## src/rtl/dp_ctrl_if.sv

```systemverilog
// Control bundle between the integer datapath and its multi-cycle sequencer.
// The sequencer (master) drives the enables and selects and consumes the decode
// fields, run and the EX-stage done flag.
// Handshake: mulstart is a one-cycle request pulse to the multiply unit;
// exdone is the unit's valid and is accepted only from the cycle after mulstart.
interface dp_ctrl_if #(
    parameter int pcmux_N     = 2,
    parameter int ifuresctl_N = 2
);
    logic                           run;
    logic [6:0]                     opcode;
    logic [2:0]                     func3;
    logic [1:0]                     func7b50;
    logic                           exdone;
    logic [$clog2(pcmux_N)-1:0]     pcmuxctl;
    logic                           pcnextctl;
    logic                           instrre;
    logic                           regwe;
    logic                           regre;
    logic [3:0]                     aluctl;
    logic                           mulstart;
    logic [1:0]                     mulctl;
    logic [$clog2(ifuresctl_N)-1:0] ifuresctl;
    logic                           busy;
    logic                           trap;
    logic [1:0]                     trap_cause;
    logic [31:0]                    instret;

    modport master (
        input  run, opcode, func3, func7b50, exdone,
        output pcmuxctl, pcnextctl, instrre, regwe, regre, aluctl, mulstart,
               mulctl, ifuresctl, busy, trap, trap_cause, instret
    );

    modport slave (
        output run, opcode, func3, func7b50, exdone,
        input  pcmuxctl, pcnextctl, instrre, regwe, regre, aluctl, mulstart,
               mulctl, ifuresctl, busy, trap, trap_cause, instret
    );
endinterface

```

## src/rtl/dp_ctrl.sv

```systemverilog
// Multi-cycle sequencer for the integer datapath: FETCH, DECODE, EXEC, WB.
// Decodes R-type RV32I and M-extension multiplies, handshakes with the multiply
// unit and traps on illegal instructions or a multiply-unit timeout.
// All outputs are registered; the next-cycle value of each is computed alongside
// the next state so every output lines up with the state it belongs to.
module dp_ctrl #(
    parameter int pcmux_N     = 2,
    parameter int ifuresctl_N = 2,
    parameter int mu_timeout  = 64
) (
    input  logic        clk,
    input  logic        rst_n,
    dp_ctrl_if.master   bus,
    output logic [2:0]  dbg_state
);
    localparam int IW = $clog2(ifuresctl_N);
    localparam int CW = $clog2(mu_timeout + 1);

    typedef enum logic [2:0] {
        S_IDLE   = 3'd0,
        S_FETCH  = 3'd1,
        S_DECODE = 3'd2,
        S_EXEC   = 3'd3,
        S_WB     = 3'd4,
        S_TRAP   = 3'd5
    } state_e;

    state_e          state_q, state_d;
    logic            instrre_q, instrre_d;
    logic            regre_q, regre_d;
    logic            regwe_q, regwe_d;
    logic            pcnext_q, pcnext_d;
    logic            mulstart_q, mulstart_d;
    logic [3:0]      aluctl_q, aluctl_d;
    logic [1:0]      mulctl_q, mulctl_d;
    logic [IW-1:0]   ifures_q, ifures_d;
    logic            is_mu_q, is_mu_d;
    logic            busy_q, busy_d;
    logic            trap_q, trap_d;
    logic [1:0]      cause_q, cause_d;
    logic [31:0]     instret_q, instret_d;
    logic [CW-1:0]   wait_cnt_q, wait_cnt_d;

    logic            dec_legal;
    logic            dec_mu;
    logic [3:0]      dec_alu;

    // Instruction decode of the fields presented during DECODE.
    always_comb begin
        dec_legal = 1'b0;
        dec_mu    = 1'b0;
        dec_alu   = 4'b0000;
        if (bus.opcode == 7'b0110011) begin
            case (bus.func7b50)
                2'b00: begin
                    dec_legal = 1'b1;
                    case (bus.func3)
                        3'b000:  dec_alu = 4'b0000;
                        3'b001:  dec_alu = 4'b0010;
                        3'b010:  dec_alu = 4'b0011;
                        3'b011:  dec_alu = 4'b0100;
                        3'b100:  dec_alu = 4'b0101;
                        3'b101:  dec_alu = 4'b0110;
                        3'b110:  dec_alu = 4'b1000;
                        default: dec_alu = 4'b1001;
                    endcase
                end
                2'b10: begin
                    if (bus.func3 == 3'b000) begin
                        dec_legal = 1'b1;
                        dec_alu   = 4'b0001;
                    end else if (bus.func3 == 3'b101) begin
                        dec_legal = 1'b1;
                        dec_alu   = 4'b0111;
                    end
                end
                2'b01: begin
                    if (!bus.func3[2]) begin
                        dec_legal = 1'b1;
                        dec_mu    = 1'b1;
                    end
                end
                default: ;
            endcase
        end
    end

    // Next state and next registered outputs.
    always_comb begin
        state_d    = state_q;
        instrre_d  = 1'b0;
        regre_d    = 1'b0;
        regwe_d    = 1'b0;
        pcnext_d   = 1'b0;
        mulstart_d = 1'b0;
        aluctl_d   = aluctl_q;
        mulctl_d   = mulctl_q;
        ifures_d   = ifures_q;
        is_mu_d    = is_mu_q;
        trap_d     = trap_q;
        cause_d    = cause_q;
        instret_d  = instret_q;
        wait_cnt_d = wait_cnt_q;
        case (state_q)
            S_IDLE: begin
                if (bus.run) begin
                    state_d   = S_FETCH;
                    instrre_d = 1'b1;
                end
            end
            S_FETCH: begin
                state_d = S_DECODE;
                regre_d = 1'b1;
            end
            S_DECODE: begin
                if (!dec_legal) begin
                    state_d = S_TRAP;
                    trap_d  = 1'b1;
                    cause_d = 2'b01;
                end else begin
                    state_d    = S_EXEC;
                    aluctl_d   = dec_alu;
                    is_mu_d    = dec_mu;
                    mulctl_d   = dec_mu ? bus.func3[1:0] : 2'b00;
                    ifures_d   = dec_mu ? IW'(1) : IW'(0);
                    mulstart_d = dec_mu;
                    wait_cnt_d = CW'(1);
                end
            end
            S_EXEC: begin
                if (!is_mu_q) begin
                    state_d   = S_WB;
                    regwe_d   = 1'b1;
                    pcnext_d  = 1'b1;
                    instret_d = instret_q + 32'd1;
                end else if (bus.exdone && wait_cnt_q != CW'(1)) begin
                    // First EXEC cycle is the mulstart cycle: a done seen there is stale.
                    state_d   = S_WB;
                    regwe_d   = 1'b1;
                    pcnext_d  = 1'b1;
                    instret_d = instret_q + 32'd1;
                end else if (wait_cnt_q >= CW'(mu_timeout)) begin
                    state_d = S_TRAP;
                    trap_d  = 1'b1;
                    cause_d = 2'b10;
                end else begin
                    wait_cnt_d = wait_cnt_q + CW'(1);
                end
            end
            S_WB: begin
                if (bus.run) begin
                    state_d   = S_FETCH;
                    instrre_d = 1'b1;
                end else begin
                    state_d = S_IDLE;
                end
            end
            S_TRAP: state_d = S_TRAP;
            default: state_d = S_IDLE;
        endcase
        busy_d = (state_d != S_IDLE) && (state_d != S_TRAP);
    end

    // State and output registers; reset aborts any instruction in flight.
    always_ff @(posedge clk or negedge rst_n) begin
        if (!rst_n) begin
            state_q    <= S_IDLE;
            instrre_q  <= 1'b0;
            regre_q    <= 1'b0;
            regwe_q    <= 1'b0;
            pcnext_q   <= 1'b0;
            mulstart_q <= 1'b0;
            aluctl_q   <= 4'b0000;
            mulctl_q   <= 2'b00;
            ifures_q   <= '0;
            is_mu_q    <= 1'b0;
            busy_q     <= 1'b0;
            trap_q     <= 1'b0;
            cause_q    <= 2'b00;
            instret_q  <= 32'd0;
            wait_cnt_q <= '0;
        end else begin
            state_q    <= state_d;
            instrre_q  <= instrre_d;
            regre_q    <= regre_d;
            regwe_q    <= regwe_d;
            pcnext_q   <= pcnext_d;
            mulstart_q <= mulstart_d;
            aluctl_q   <= aluctl_d;
            mulctl_q   <= mulctl_d;
            ifures_q   <= ifures_d;
            is_mu_q    <= is_mu_d;
            busy_q     <= busy_d;
            trap_q     <= trap_d;
            cause_q    <= cause_d;
            instret_q  <= instret_d;
            wait_cnt_q <= wait_cnt_d;
        end
    end

    assign bus.pcmuxctl   = '0;
    assign bus.pcnextctl  = pcnext_q;
    assign bus.instrre    = instrre_q;
    assign bus.regwe      = regwe_q;
    assign bus.regre      = regre_q;
    assign bus.aluctl     = aluctl_q;
    assign bus.mulstart   = mulstart_q;
    assign bus.mulctl     = mulctl_q;
    assign bus.ifuresctl  = ifures_q;
    assign bus.busy       = busy_q;
    assign bus.trap       = trap_q;
    assign bus.trap_cause = cause_q;
    assign bus.instret    = instret_q;
    assign dbg_state      = state_q;
endmodule

```

## src/flat_wrapper.sv

```systemverilog
// flat-port wrapper written by rule: the top's interface ports become plain ports
module dp_ctrl_flat 
#(
    parameter int pcmux_N     = 2,
    parameter int ifuresctl_N = 2,
    parameter int mu_timeout  = 64
)
  (clk, rst_n, dbg_state, bus_run, bus_opcode, bus_func3, bus_func7b50, bus_exdone, bus_pcmuxctl, bus_pcnextctl, bus_instrre, bus_regwe, bus_regre, bus_aluctl, bus_mulstart, bus_mulctl, bus_ifuresctl, bus_busy, bus_trap, bus_trap_cause, bus_instret);
  dp_ctrl_if #(.pcmux_N(pcmux_N), .ifuresctl_N(ifuresctl_N)) bus_i ();
  input  logic clk;
  input  logic rst_n;
  output logic [2:0] dbg_state;
  input wire logic [$bits(bus_i.run)-1:0] bus_run;
  input wire logic [$bits(bus_i.opcode)-1:0] bus_opcode;
  input wire logic [$bits(bus_i.func3)-1:0] bus_func3;
  input wire logic [$bits(bus_i.func7b50)-1:0] bus_func7b50;
  input wire logic [$bits(bus_i.exdone)-1:0] bus_exdone;
  output wire logic [$bits(bus_i.pcmuxctl)-1:0] bus_pcmuxctl;
  output wire logic [$bits(bus_i.pcnextctl)-1:0] bus_pcnextctl;
  output wire logic [$bits(bus_i.instrre)-1:0] bus_instrre;
  output wire logic [$bits(bus_i.regwe)-1:0] bus_regwe;
  output wire logic [$bits(bus_i.regre)-1:0] bus_regre;
  output wire logic [$bits(bus_i.aluctl)-1:0] bus_aluctl;
  output wire logic [$bits(bus_i.mulstart)-1:0] bus_mulstart;
  output wire logic [$bits(bus_i.mulctl)-1:0] bus_mulctl;
  output wire logic [$bits(bus_i.ifuresctl)-1:0] bus_ifuresctl;
  output wire logic [$bits(bus_i.busy)-1:0] bus_busy;
  output wire logic [$bits(bus_i.trap)-1:0] bus_trap;
  output wire logic [$bits(bus_i.trap_cause)-1:0] bus_trap_cause;
  output wire logic [$bits(bus_i.instret)-1:0] bus_instret;
  assign bus_i.run = bus_run;
  assign bus_i.opcode = bus_opcode;
  assign bus_i.func3 = bus_func3;
  assign bus_i.func7b50 = bus_func7b50;
  assign bus_i.exdone = bus_exdone;
  assign bus_pcmuxctl = bus_i.pcmuxctl;
  assign bus_pcnextctl = bus_i.pcnextctl;
  assign bus_instrre = bus_i.instrre;
  assign bus_regwe = bus_i.regwe;
  assign bus_regre = bus_i.regre;
  assign bus_aluctl = bus_i.aluctl;
  assign bus_mulstart = bus_i.mulstart;
  assign bus_mulctl = bus_i.mulctl;
  assign bus_ifuresctl = bus_i.ifuresctl;
  assign bus_busy = bus_i.busy;
  assign bus_trap = bus_i.trap;
  assign bus_trap_cause = bus_i.trap_cause;
  assign bus_instret = bus_i.instret;
  dp_ctrl #(.pcmux_N(pcmux_N), .ifuresctl_N(ifuresctl_N), .mu_timeout(mu_timeout)) u_core (.clk(clk), .rst_n(rst_n), .bus(bus_i), .dbg_state(dbg_state));
endmodule
```

## config.mk

```make
export PLATFORM = asap7
export DESIGN_NAME = dp_ctrl_flat
export DESIGN_NICKNAME = d
export VERILOG_FILES = /design/src/rtl/dp_ctrl_if.sv /design/src/rtl/dp_ctrl.sv /design/src/flat_wrapper.sv
export SDC_FILE = /design/constraint.sdc
export NUM_CORES = 1
export LEC_CHECK = 0
export BUFFER_PORTS_ARGS = -buffer_cell BUFx2_ASAP7_75t_R
export CAP_MARGIN = 25
export CELL_PAD_IN_SITES_DETAIL_PLACEMENT = 0
export CELL_PAD_IN_SITES_GLOBAL_PLACEMENT = 1
export CORE_MARGIN = 1.2
export CORE_UTILIZATION = 45
export CORNER = WC
export DETAILED_ROUTE_END_ITERATION = 7
export PLACE_DENSITY = 0.85
export SETUP_SLACK_MARGIN = 50.0
export SYNTH_ARGS = -nofsm -noshare
export SYNTH_HDL_FRONTEND = slang
export SYNTH_SLANG_ARGS = --single-unit
export TNS_END_PERCENT = 1
```

## constraint.sdc

```tcl
# times in ps, capacitances in fF
create_clock -name clk -period 600 [get_ports clk]
set_clock_uncertainty 15 [all_clocks]
set_input_delay 60 -clock clk [delete_from_list [all_inputs] [get_ports clk]]
set_output_delay 60 -clock clk [all_outputs]
set_load 10 [all_outputs]
```

Word level (Yosys, flattened, before mapping)
Index checks and enable logic that the tools add are counted.
{"block": "word_totals", "register_bits": 58, "out_inout_bits": 52, "wordCells": 98}
{"block": "op_classes", "addsub": 2, "n_eq_ne": 23, "reduce_logical": 12, "n_mux": 46, "n_lt_le_gt_ge": 1}
{"operator": "two-way mux 32 bit", "count": 2}
{"operator": "adder 32 x 1 -> 32 bit, second input constant", "count": 1}
{"operator": "two-way mux 7 bit", "count": 4}
{"operator": "case mux 4 bit (7 select lines)", "count": 1}
{"operator": "two-way mux 1 bit", "count": 20}
{"operator": "two-way mux 3 bit", "count": 6}
{"operator": "case mux 3 bit (6 select lines)", "count": 1}
{"operator": "equality test 3 bit, second input constant", "count": 5}
{"operator": "case mux 7 bit (2 select lines)", "count": 1}
{"operator": "equality test 3 x 2 -> 1 bit, second input constant", "count": 4}
{"operator": "two-way mux 2 bit", "count": 5}
{"operator": "AND reduction 5 bit", "count": 2}
{"operator": "two-way mux 4 bit", "count": 2}
{"operator": "inequality test 2 bit, second input constant", "count": 4}
{"operator": "case mux 4 bit (2 select lines)", "count": 1}
{"operator": "adder 7 x 1 -> 7 bit, second input constant", "count": 1}
{"operator": "equality test 7 x 6 -> 1 bit, second input constant", "count": 1}
{"operator": "greater-or-equal comparator 7 bit, second input constant", "count": 1}
{"operator": "inequality test 7 x 1 -> 1 bit, second input constant", "count": 1}
{"operator": "equality test 3 x 1 -> 1 bit, second input constant", "count": 2}
{"operator": "logical NOT 3 bit", "count": 2}
{"operator": "inequality test 2 x 1 -> 1 bit, second input constant", "count": 3}
{"operator": "case mux 2 bit (2 select lines)", "count": 1}
{"operator": "AND reduction 2 bit", "count": 2}
{"operator": "10 further kinds", "count": 11}

Longest topological paths before layout
Gate-level depths: netlist (run 1).
{"block": "depth", "ltp_word": 9, "mapped_depth": 9, "ltp_nobuf": 6}

Least setup slack after synthesis (run 1)
OpenSTA, ideal clock, no wires.
{"block": "synth_timing", "path_type": "register -> register", "from": "register u_core.state_q[2], in the netlist u_core.dbg_state[2]", "to": "register u_core.instret_q[22], in the netlist u_core.bus.instret[22]", "required_time_ps": 549.6, "n_path_buf": 2, "stages_incl_launch_ff": 9, "setup_slack_ps": 33.1, "setup_time_ps": 35.4, "arrival_ps": 516.5, "period_less_slack_ps": 566.9, "cell_sequence": "DFFASRHQNx1 > INVx2 > OR3x1 > AO221x1 > BUFx3 > OR4x1 > BUFx2 > OR4x1 > XNOR2x2"}
{"block": "synth_via", "elab_chain_len": 2}
{"item": "start: declaration", "line": "dp_ctrl.sv:28", "text": "state_e state_q, state_d;"}
{"item": "start signal: assignment", "line": "dp_ctrl.sv:183", "text": "state_q <= state_d;"}
{"item": "equality test 3 x 2 -> 1 bit", "line": "dp_ctrl.sv:104", "text": "case (state_q)"}
{"item": "AND reduction 2 bit (no source line)"}
{"item": "end signal: assignment", "line": "dp_ctrl.sv:196", "text": "instret_q <= instret_d;"}
{"item": "end: declaration", "line": "dp_ctrl.sv:41", "text": "logic [31:0] instret_q, instret_d;"}
Every way passes these cells.
A chain may end at the register's enable or synchronous reset.

Final worst setup path (run 1)
{"block": "layout_timing", "from": "register u_core.instret_q[4], in the netlist u_core.bus.instret[4]", "to": "register u_core.instret_q[31], in the netlist u_core.bus.instret[31]"}
{"block": "layout_via", "elab_chain_len": 3}
{"item": "adder 32 x 1 -> 32 bit *", "line": "dp_ctrl.sv:135, dp_ctrl.sv:141"}
{"item": "two-way mux 32 bit", "line": "dp_ctrl.sv:136", "text": "end else if (bus.exdone && wait_cnt_q != CW'(1)) begin"}
{"item": "two-way mux 32 bit *", "line": "dp_ctrl.sv:131", "text": "if (!is_mu_q) begin"}
Mark *: on every way between the ends. The rest lies on a longest branch, timed or not. The select of a mux whose other input is x is not followed.

==> run_results.csv, run 1 <==
group,metric,value,unit
logic_synthesis,synth.cell_area,43.3,um^2
detailed_routing,drc,0,
cells_and_area,fillers,544,
timing,setup_ws,51.0,ps
timing,drv_slew,0,
min_path,hold_class,"in2async",
clocking,cts_buffer_depth,2,
logic_synthesis,yosysTopAreaCellShare,0.498,
global_route,grt_pass1_vias,2916,
cells_and_area,final_area,53.5,um^2
logic_synthesis,syn_inst,293,
detailed_routing,m3_length,393,um
setup_path,path_delay_family,"simple AND/OR/NAND/NOR gates",
logic_synthesis,ys_seq_area_frac,0.498,
pwr,leakage,563,nW
placed_design,globalplace.congestion,0.545,
detailed_routing,dr_wl_m4,94,um
cells_and_area,drive_above_1_share,0.354,
pwr,ir_drop,2200,uV
global_route,use_m4,0.0333,
logic_synthesis,yosysMostFrequentCell,"INVx1",
timing,finalCritPeriodShare,0.915,
logic_synthesis,async_flop_share,1.00,
outcome,status,"complete, no violations",
run,max_cap_viol_count,0,
setup_path,cp_common_cell,"OR5x1",
clocking,path_clk_slew,41,ps
clocking,clockRootBuffer,"BUFx2",
die,design.portCount,68,
global_route,grt_pass1_wl,1.34,mm
die,die_width,12.2,um
timing,max_freq,1820,MHz
timing,hold_viol,0,
setup_path,cp.required,646,ps
detailed_routing,vias,3034,
global_route,grt_overflow,0,
logic_synthesis,synth_flop_cell,"DFFASRHQNx1",
placed_design,placed_cells,476,
die,die-height,12.2,um
setup_path,critical_path_depth,5,
setup_path,cp-end-kind,"flip-flop",
logic_synthesis,ys_warn_count,1,
die,initial_utilization,0.472,
timing,setup_tns,0,ps
clocking,cts_buffers,9,
die,die-area,149,um^2
timing,maxSlewHeadroom,0.155,
placed_design,placed_area,51.8,um^2
setup_path,critPathKind,"reg2reg",
cells_and_area,nets,440,
clocking,htreeDepth,3,
logic_synthesis,ys_top_cells_by_count,"INVx1, DFFASRHQNx1, XNOR2x2, OR4x1, OR3x1",
cells_and_area,area_growth,23.4,%
global_route,use_m2,0.143,
setup_path,reg2reg_to,"u_core.bus.instret[31]$_DFFE_PN0P_",
setup_path,regToRegStartpoint,"u_core.bus.instret[4]$_DFFE_PN0P_",
detailed_routing,avgViaCountPerCell,6.12,
detailed_routing,drtIter0Drc,68,
timing,grt_setup_unrepaired,"true",
placed_design,port_buffers,66,
setup_path,path_buf_inv,0,
global_route,grt_max_degree,58,
detailed_routing,dr.pass1.iters,3,
clocking,cts_tree,"built",
setup_path,cpPeakStageDelay,107,ps
clocking,clk_latency,90,ps
pwr,power.density,4460,mW/mm^2
setup_path,reg2regPathDepth,5,
logic_synthesis,syn_avg_cell_area,0.148,um^2
cells_and_area,fin_util,0.582,
placed_design,hpwl,635,um
setup_path,worstPathMaxFanout,11,
setup_path,critPathArrivalTime,595,ps
setup_path,path_cells,"OR4x1, OR5x1, OR4x2, OR5x1, XNOR2x2",
detailed_routing,wl_m2,292,um
global_route,track_usage,0.0691,
logic_synthesis,synthTopCellsByArea,"DFFASRHQNx1, XNOR2x2, INVx1",
cells_and_area,fin_cells,496,
logic_synthesis,synth-seq-cells,57,
setup_path,worstSetupStartpointType,"flip-flop",
detailed_routing,routed_wl,811,um
pwr,total_power,238,uW
global_route,busiest_layer,"M2",
die,fp-row-count,35,
logic_synthesis,synth_top_area_cell,"DFFASRHQNx1",
setup_path,cp_slowest_cell,"DFFASRHQNx1",
logic_synthesis,yosysUniqueCellTypes,29,
timing,setup_violations,0,
timing,holdWs,12.4,ps
detailed_routing,wl_per_cell,1.64,um
global_route,use_m3,0.139,
placed_design,pre_cts_ws,46.1,ps
timing,worst_slew_pin_slew,270,ps
die,core_area,91.9,um^2
timing,period_needed,549,ps
detailed_routing,ant_nets,0,
cells_and_area,antenna_cells,0,
clocking,cts.sinks,57,
setup_path,r2r_slack,51,ps
==> registers in the layout (all words and copies together) (netlist names), 2 cells and up <==
register and count:
u_core.bus.instret 32, u_core.wait_cnt_q 7, u_core.bus.aluctl 4, u_core.dbg_state 3, u_core.bus.mulctl 2, u_core.bus.trap_cause 2
==> metal layers <==
layer,part of all wire,up-vias
M7,0,-
M6,0,0
M5,0.038,0
M4,0.12,35
M3,0.48,188
M2,0.36,1652
M1,-,1159
==> logic make-up after synthesis <==
| group | share of synthesized area |
|---|---|
| buffers and inverters | 0.0925 |
| DFF | 0.498 |
| xor gates and xnor gates | 0.107 |
| other | 0.00202 |
| AOI/OAI and AO/OA | 0.111 |
| and+or+nand+nor | 0.188 |
==> report_power, final <==
part           leakage (nW)  switching [mW]  internal (mW)
sequential              139         0.00784         0.0818
combinational           406          0.0640         0.0320
clock                  17.9          0.0282         0.0240
==> placed cells by master (no fill, tap or decap), drive strengths merged <==
cell type / count
BUF: 92
OR3: 17
AND4: 3
AO221: 3
AND2: 5
OAI21: 10
AO22: 3
NAND2: 6
OA21: 6
INV: 60
OR4: 20
AND3: 10
AND5: 1
XNOR2: 28
AO21: 10
OR5: 6
AOI211: 1
XOR2: 1
OR2: 8
AOI21: 4
TIELO: 1
DFFASRHQN: 57
TIEHI: 57
NOR2: 11
OA211: 6
==> final cells by class <==
cell class	count	area (um^2)	share of cell area
Sequential cell	57	21.6	0.404
Clock buffer	13	1.18	0.0221
Timing Repair Buffer	79	5.77	0.108
Multi-Input combinational cell	159	17.7	0.330
Inverter	60	2.67	0.0499
Tie cell	58	2.54	0.0474
Tap cell	70	2.04	0.0382
==> worst reg2reg max path, stage delays in order (launching register included) <==
cell and delay (ps):
DFFASRHQNx1 107, OR4x1 71, OR5x1 95, OR4x2 102
OR5x1 84, XNOR2x2 47
==> worst max path at each step <==
| stage | start | slack, ps | end |
|---|---|---|---|
| 3_3_place_gp | u_core.bus.instret[4]$_DFFE_PN0P_ | 57 | u_core.bus.instret[31]$_DFFE_PN0P_ |
| 2_1_floorplan | u_core.dbg_state[2]$_DFF_PN0_ | 51 | u_core.bus.instret[22]$_DFFE_PN0P_ |
| 6_report | u_core.bus.instret[4]$_DFFE_PN0P_ | 51 | u_core.bus.instret[31]$_DFFE_PN0P_ |
| 5_1_grt | u_core.dbg_state[2]$_DFF_PN0_ | 43 | u_core.bus.instret[5]$_DFFE_PN0P_ |
| 3_5_place_dp | u_core.bus.instret[4]$_DFFE_PN0P_ | 46 | u_core.bus.instret[31]$_DFFE_PN0P_ |
| 4_1_cts | u_core.bus.instret[4]$_DFFE_PN0P_ | 52 | u_core.bus.instret[31]$_DFFE_PN0P_ |
==> timing repair <==
action | CTS | global route
hold buffers | 6 | 0
setup buffers | 0 | 1
hold endpoints to repair | 12 | 0
setup endpoints to repair | 1 | 3
pin swaps | 1 | 0
resized for setup | 1 | 1
Note: power is estimated with default switching activity, not from simulation.
==> run 2, diff against run 1 <==
--- a/config.mk
+++ b/config.mk
@@ -9,10 +9,13 @@
 export CAP_MARGIN = 25
 export CELL_PAD_IN_SITES_DETAIL_PLACEMENT = 0
 export CELL_PAD_IN_SITES_GLOBAL_PLACEMENT = 1
+export CORE_ASPECT_RATIO = 1.75
 export CORE_MARGIN = 1.2
 export CORE_UTILIZATION = 45
 export CORNER = WC
+export CTS_BUF_LIST = BUFx16f_ASAP7_75t_R
 export DETAILED_ROUTE_END_ITERATION = 7
+export GPL_TIMING_DRIVEN = 1
 export PLACE_DENSITY = 0.85
 export SETUP_SLACK_MARGIN = 50.0
 export SYNTH_ARGS = -nofsm -noshare
==> run 2 against run 1 <==
Final area up 4.9%. Register-to-register slack better by 3 ps. Combinational power up 2.3%. Non-clock buffer count down 2. Wire length up 5.2%. Sequential cell count unchanged. Hold slack worse by 3.2 ps. Fmax up 0.50%. Critical path depth unchanged. Critical endpoint unchanged.
==> run_results.csv, run 2 (synthesis results as in run 1) <==
group,metric,value,unit
outcome,status,"complete, no violations",
clocking,htreeDepth,3,
detailed_routing,avgViaCountPerCell,5.81,
die,fp-row-count,47,
detailed_routing,wl_per_cell,1.64,um
clocking,cts_buffers,9,
run,max_cap_viol_count,0,
clocking,hold_buffers,0,
pwr,ir_drop,1640,uV
detailed_routing,ant_nets,0,
timing,grt_setup_unrepaired,"true",
timing,finalCritPeriodShare,0.910,
timing,max_freq,1830,MHz
timing,setup_violations,0,
pwr,leakage,611,nW
setup_path,critPathKind,"reg2reg",
placed_design,placed_cells,503,
global_route,grt_overflow,0,
cells_and_area,multi_input_area,17.6,um^2
die,core_area,93.2,um^2
global_route,grt_pass1_wl,1.42,mm
setup_path,worstSetupStartpointType,"flip-flop",
cells_and_area,drive_above_1_share,0.347,
detailed_routing,m3_length,490,um
detailed_routing,vias,3027,
detailed_routing,drtIter0Drc,72,
cells_and_area,nets,438,
timing,drv_slew,0,
global_route,track_usage,0.0734,
min_path,hold_class,"in2reg",
placed_design,globalplace.congestion,0.562,
die,die_width,9.82,um
die,die-area,151,um^2
clocking,clockRootBuffer,"BUFx16f",
detailed_routing,drc,0,
setup_path,cp-end-kind,"flip-flop",
detailed_routing,dr.pass1.iters,3,
setup_path,worstPathMaxFanout,11,
timing,period_needed,546,ps
timing,setup_tns,0,ps
die,die-height,15.4,um
cells_and_area,area_growth,29.4,%
placed_design,hpwl,671,um
cells_and_area,largest_reg_flops,32,
cells_and_area,fin_cells,521,
cells_and_area,final_common_cell,"BUFx2",
clocking,cts_tree,"built",
global_route,grt_pass1_vias,3092,
placed_design,port_buffers,66,
timing,hold_viol,0,
cells_and_area,fillers,534,
detailed_routing,wl_m2,262,um
cells_and_area,final_cell_mix,"BUFx2, INVx1, DFFASRHQNx1, TIEHIx1, XNOR2x2",
clocking,cts_buffer_depth,2,
cells_and_area,final-seq-area,21.6,um^2
setup_path,cp.required,616,ps
timing,maxSlewHeadroom,0.439,
timing,worst_slew_pin_slew,179,ps
global_route,grt_max_degree,39,
setup_path,critPathArrivalTime,562,ps
detailed_routing,dr_wl_m4,64,um
die,initial_utilization,0.465,
clocking,clk_latency,65,ps
detailed_routing,routed_wl,853,um
setup_path,path_cells,"OR4x1, OR5x1, OR4x1, OR5x1, XNOR2x2",
pwr,power.density,5550,mW/mm^2
setup_path,cpPeakStageDelay,109,ps
die,design.portCount,68,
cells_and_area,antenna_cells,0,
clocking,path_clk_slew,15,ps
clocking,cts.sinks,57,
setup_path,cp_slowest_cell,"OR4x1",
==> run 2: cell types whose count changed in the layout (fill, tap and decap cells not counted), sizes merged <==
cell  previous run  this run
INV             60        67
BUF             92        86
==> run 2: cell type report <==
type / instances / share of cell area
Clock buffer: 9 / 0.0515
Tie cell: 58 / 0.0452
Multi-Input combinational cell: 159 / 0.314
Tap cell: 94 / 0.0489
Clock inverter: 7 / 0.00702
Timing Repair Buffer: 77 / 0.100
Inverter: 60 / 0.0476
Sequential cell: 57 / 0.385
==> run 2: path summary, 6_finish.rpt <==
kind / startpoint / end / slack (ps) / cells after the start
hold / removal: bus_run / u_core.bus.instrre$_DFF_PN0_ / 9 / 2
hold reg to reg: u_core.bus.trap_cause[0]$_DFFE_PN0P_ / u_core.bus.trap_cause[0]$_DFFE_PN0P_ / 68 / 1
setup reg to reg: u_core.bus.instret[4]$_DFFE_PN0P_ / u_core.bus.instret[31]$_DFFE_PN0P_ / 54 / 5
min in group asynchronous: rst_n / u_core.bus.instret[19]$_DFFE_PN0P_ / 10 / 1
max in group asynchronous: rst_n / u_core.bus.instret[21]$_DFFE_PN0P_ / 395 / 2
setup / recovery: u_core.bus.instret[4]$_DFFE_PN0P_ / u_core.bus.instret[31]$_DFFE_PN0P_ / 54 / 5
==> run 2: layer usage <==
metal | vias up | part of all wire | track usage
M1 | 1158 | - | -
M7 | - | 0 | 0
M6 | 0 | 0 | 0
M4 | 42 | 0.075 | 0.0281
M2 | 1671 | 0.31 | 0.125
M5 | 0 | 0.041 | 0.0271
M3 | 156 | 0.57 | 0.174
==> run 2: stage by stage <==
stage,hold WS (ps),setup slack [ps],cell area (um^2),total power [mW],util
6_report,9.23,53.7,56.1,0.311,0.602
5_1_grt,9.39,47.5,56.1,0.320,0.602
4_1_cts,9.79,54.3,56.0,0.311,0.600
3_5_place_dp,68.6,61.5,52.7,0.189,0.565
3_3_place_gp,68.7,64.0,52.7,0.187,0.565
2_1_floorplan,16.8,51.2,45.9,0.169,-
==> run 2: timing repair <==
action / CTS / global route
gates resized for setup: 0 / 0
endpoints found under the setup margin: 0 / 3
setup buffers: 0 / 2
==> run 2: power breakdown <==
group	switching [mW]	internal [mW]	leakage, nW
clock	0.0405	0.0823	68.2
combinational	0.0657	0.0325	404
sequential	0.00673	0.0829	139
total	0.113	0.198	611
==> run 2: worst max-delay path, delay by kind of cell, from the launching register on <==
kind / cells / cell delay (ps)
XOR/XNOR: 1 / 46
AND/OR/NAND/NOR: 4 / 348
flip-flops: 1 / 101
==> run 3, diff against run 2 <==
--- a/config.mk
+++ b/config.mk
@@ -5,18 +5,18 @@
 export SDC_FILE = /design/constraint.sdc
 export NUM_CORES = 1
 export LEC_CHECK = 0
-export BUFFER_PORTS_ARGS = -buffer_cell BUFx2_ASAP7_75t_R
 export CAP_MARGIN = 25
 export CELL_PAD_IN_SITES_DETAIL_PLACEMENT = 0
 export CELL_PAD_IN_SITES_GLOBAL_PLACEMENT = 1
-export CORE_ASPECT_RATIO = 1.75
+export CORE_ASPECT_RATIO = 0.75
 export CORE_MARGIN = 1.2
-export CORE_UTILIZATION = 45
+export CORE_UTILIZATION = 50
 export CORNER = WC
 export CTS_BUF_LIST = BUFx16f_ASAP7_75t_R
 export DETAILED_ROUTE_END_ITERATION = 7
+export DONT_BUFFER_PORTS = 1
 export GPL_TIMING_DRIVEN = 1
-export PLACE_DENSITY = 0.85
+export PLACE_DENSITY = 0.84
 export SETUP_SLACK_MARGIN = 50.0
 export SYNTH_ARGS = -nofsm -noshare
 export SYNTH_HDL_FRONTEND = slang
==> run 3 against run 2 <==
Highest routed layer unchanged. Fmax up 0.99%. Worst setup slack improved by 5.3 ps. Critical path type unchanged. Wire length decreased by 6.2%. Critical path depth stayed put. Combinational power is 11% lower.
==> run_results.csv, run 3 (synthesis results as in run 1) <==
group,metric,value,unit
detailed_routing,avgViaCountPerCell,6.60,
clocking,clk_latency,65,ps
timing,setup_violations,0,
setup_path,cp-startpoint,"u_core.bus.instret[4]$_DFFE_PN0P_",
timing,setup_ws,59.0,ps
global_route,grt_pass1_vias,2520,
pwr,leakage,527,nW
detailed_routing,drtIter0Drc,52,
cells_and_area,nets,382,
die,fp-row-count,29,
setup_path,cpPeakStageDelay,100,ps
setup_path,worstSetupStartpointType,"flip-flop",
run,max_cap_viol_count,0,
pwr,ir_drop,4800,uV
timing,period_needed,541,ps
setup_path,critPathArrivalTime,556,ps
setup_path,cp-end-kind,"flip-flop",
setup_path,regToRegStartpoint,"u_core.bus.instret[4]$_DFFE_PN0P_",
detailed_routing,wl_m2,328,um
detailed_routing,drc,0,
detailed_routing,routed_wl,800,um
min_path,worstHoldStart,"bus_func7b50[1]",
cells_and_area,area_growth,18.0,%
placed_design,pre_cts_ws,44.5,ps
cells_and_area,multi_input_area,17.7,um^2
timing,finalCritPeriodShare,0.902,
detailed_routing,ant_nets,0,
pwr,p_int,192,uW
global_route,grt_max_degree,58,
die,design.portCount,68,
global_route,track_usage,0.0715,
placed_design,hpwl,608,um
setup_path,cp.required,615,ps
clocking,clockRootBuffer,"BUFx16f",
min_path,hold_depth,2,
pwr,pwr-share-seq,0.297,
detailed_routing,dr.pass1.iters,3,
setup_path,critPathKind,"reg2reg",
timing,drv_slew,0,
detailed_routing,wl_per_cell,1.86,um
detailed_routing,m3_length,343,um
cells_and_area,antenna_cells,0,
pwr,p_sw_frac,0.366,
timing,worst_slew_pin_slew,188,ps
cells_and_area,drive_above_1_share,0.253,
setup_path,reg2regPathDepth,5,
setup_path,cp_common_cell,"OR5x1",
timing,setup_tns,0,ps
detailed_routing,dr_wl_m4,100,um
die,die-height,10.5,um
clocking,cts.sinks,57,
global_route,grt_overflow,0,
cells_and_area,final_common_cell,"INVx1",
cells_and_area,fillers,451,
clocking,cts_tree,"built",
global_route,grt_pass1_wl,1.27,mm
timing,maxSlewHeadroom,0.412,
detailed_routing,vias,2830,
placed_design,port_buffers,0,
setup_path,cp_slowest_cell,"OR4x2",
setup_path,worstPathMaxFanout,11,
setup_path,path_cells,"OR4x1, OR5x1, OR4x2, OR5x1, XNOR2x2",
placed_design,globalplace.congestion,0.551,
setup_path,reg2reg_to,"u_core.bus.instret[31]$_DFFE_PN0P_",
pwr,p_comb_frac,0.289,
pwr,clkPwrFrac,0.414,
setup_path,path_delay_family,"simple AND/OR/NAND/NOR gates",
pwr,power.density,5920,mW/mm^2
min_path,hold_class,"in2reg",
die,core_area,83.7,um^2
timing,grt_setup_unrepaired,"true",
die,die_width,13.2,um
setup_path,r2r_slack,59,ps
cells_and_area,largest_reg_flops,32,
clocking,cts_buffer_depth,2,
pwr,power.net_switching,111,uW
clocking,cts_buffers,9,
die,die-area,138,um^2
cells_and_area,final_cell_mix,"INVx1, DFFASRHQNx1, TIEHIx1, XNOR2x2, BUFx2",
cells_and_area,final-seq-area,21.6,um^2
setup_path,path_buf_inv,0,
outcome,status,"complete, no violations",
timing,hold_viol,0,
clocking,path_clk_slew,14,ps
die,initial_utilization,0.518,
detailed_routing,top_layer_used,"M5",
timing,max_freq,1850,MHz
min_path,min_to,"u_core.bus.mulstart$_DFF_PN0_",
clocking,htreeDepth,3,
-- run 3: changes by cell type in the layout (fill, tap and decap cells not counted), sizes merged --
cell  previous run  this run
BUF             86        30
-- run 3: layout make-up --
type	instances	area share
sequential	57	0.422
clock buffer	9	0.0564
clock inverter	7	0.00912
timing repair buffer	21	0.0319
tap	58	0.0331
multi-input combinational	159	0.345
tie	58	0.0496
inverter	60	0.0522
-- run 3: metrics by stage --
| step | hold WS (ps) | utilization | instances | area, um^2 | total power [mW] |
|---|---|---|---|---|---|
| global route | 4.76 | 0.611 | 429 | 51.1 | 0.311 |
| finish | 4.53 | 0.611 | 429 | 51.1 | 0.303 |
| global placement | 18.9 | 0.562 | 404 | 47.0 | 0.176 |
| CTS | 0.775 | 0.607 | 425 | 50.9 | 0.304 |
| detailed placement | 19.0 | 0.562 | 404 | 47.0 | 0.176 |
| floorplan | 16.8 | - | 349 | 45.9 | 0.169 |
-- run 3: layer usage --
metal | vias to the layer above | GRT usage
M7 | - | 0
M6 | 0 | 0
M5 | 0 | 0.0195
M4 | 36 | 0.0434
M3 | 174 | 0.122
M2 | 1574 | 0.168
M1 | 1046 | -
-- run 3: repair_timing --
action / CTS / global route
pin swaps: 0 / 1
hold buffers: 5 / 1
endpoints found under the setup margin: 1 / 2
setup buffers: 0 / 3
hold endpoints to repair: 61 / 8
-- run 3: worst register-to-register path, delay by kind of cell (launching register included) --
kind             cells  stage delay [ps]
XOR/XNOR             1               47
flip-flops           1               98
AND/OR/NAND/NOR      4              349
-- run 3: power groups by stage --
stage / logic [mW] / clock network (mW) / registers [mW]
4_1_cts: 0.0877 / 0.127 / 0.0900
3_3_place_gp: 0.0850 / 0 / 0.0909
2_1_floorplan: 0.0769 / 0 / 0.0920
6_report: 0.0874 / 0.125 / 0.0901
5_1_grt: 0.0907 / 0.130 / 0.0908
3_5_place_dp: 0.0854 / 0 / 0.0910
-- run 3: worst max path at each step --
| stage | endpoint | cells after the start |
|---|---|---|
| final | u_core.bus.instret[31]$_DFFE_PN0P_ | 5 |
| after global routing | u_core.bus.instret[5]$_DFFE_PN0P_ | 7 |
| after CTS | u_core.bus.instret[31]$_DFFE_PN0P_ | 5 |
| after detailed placement | u_core.bus.instret[31]$_DFFE_PN0P_ | 5 |
| after global placement | u_core.bus.instret[31]$_DFFE_PN0P_ | 5 |
| after floorplan | u_core.bus.instret[22]$_DFFE_PN0P_ | 8 |
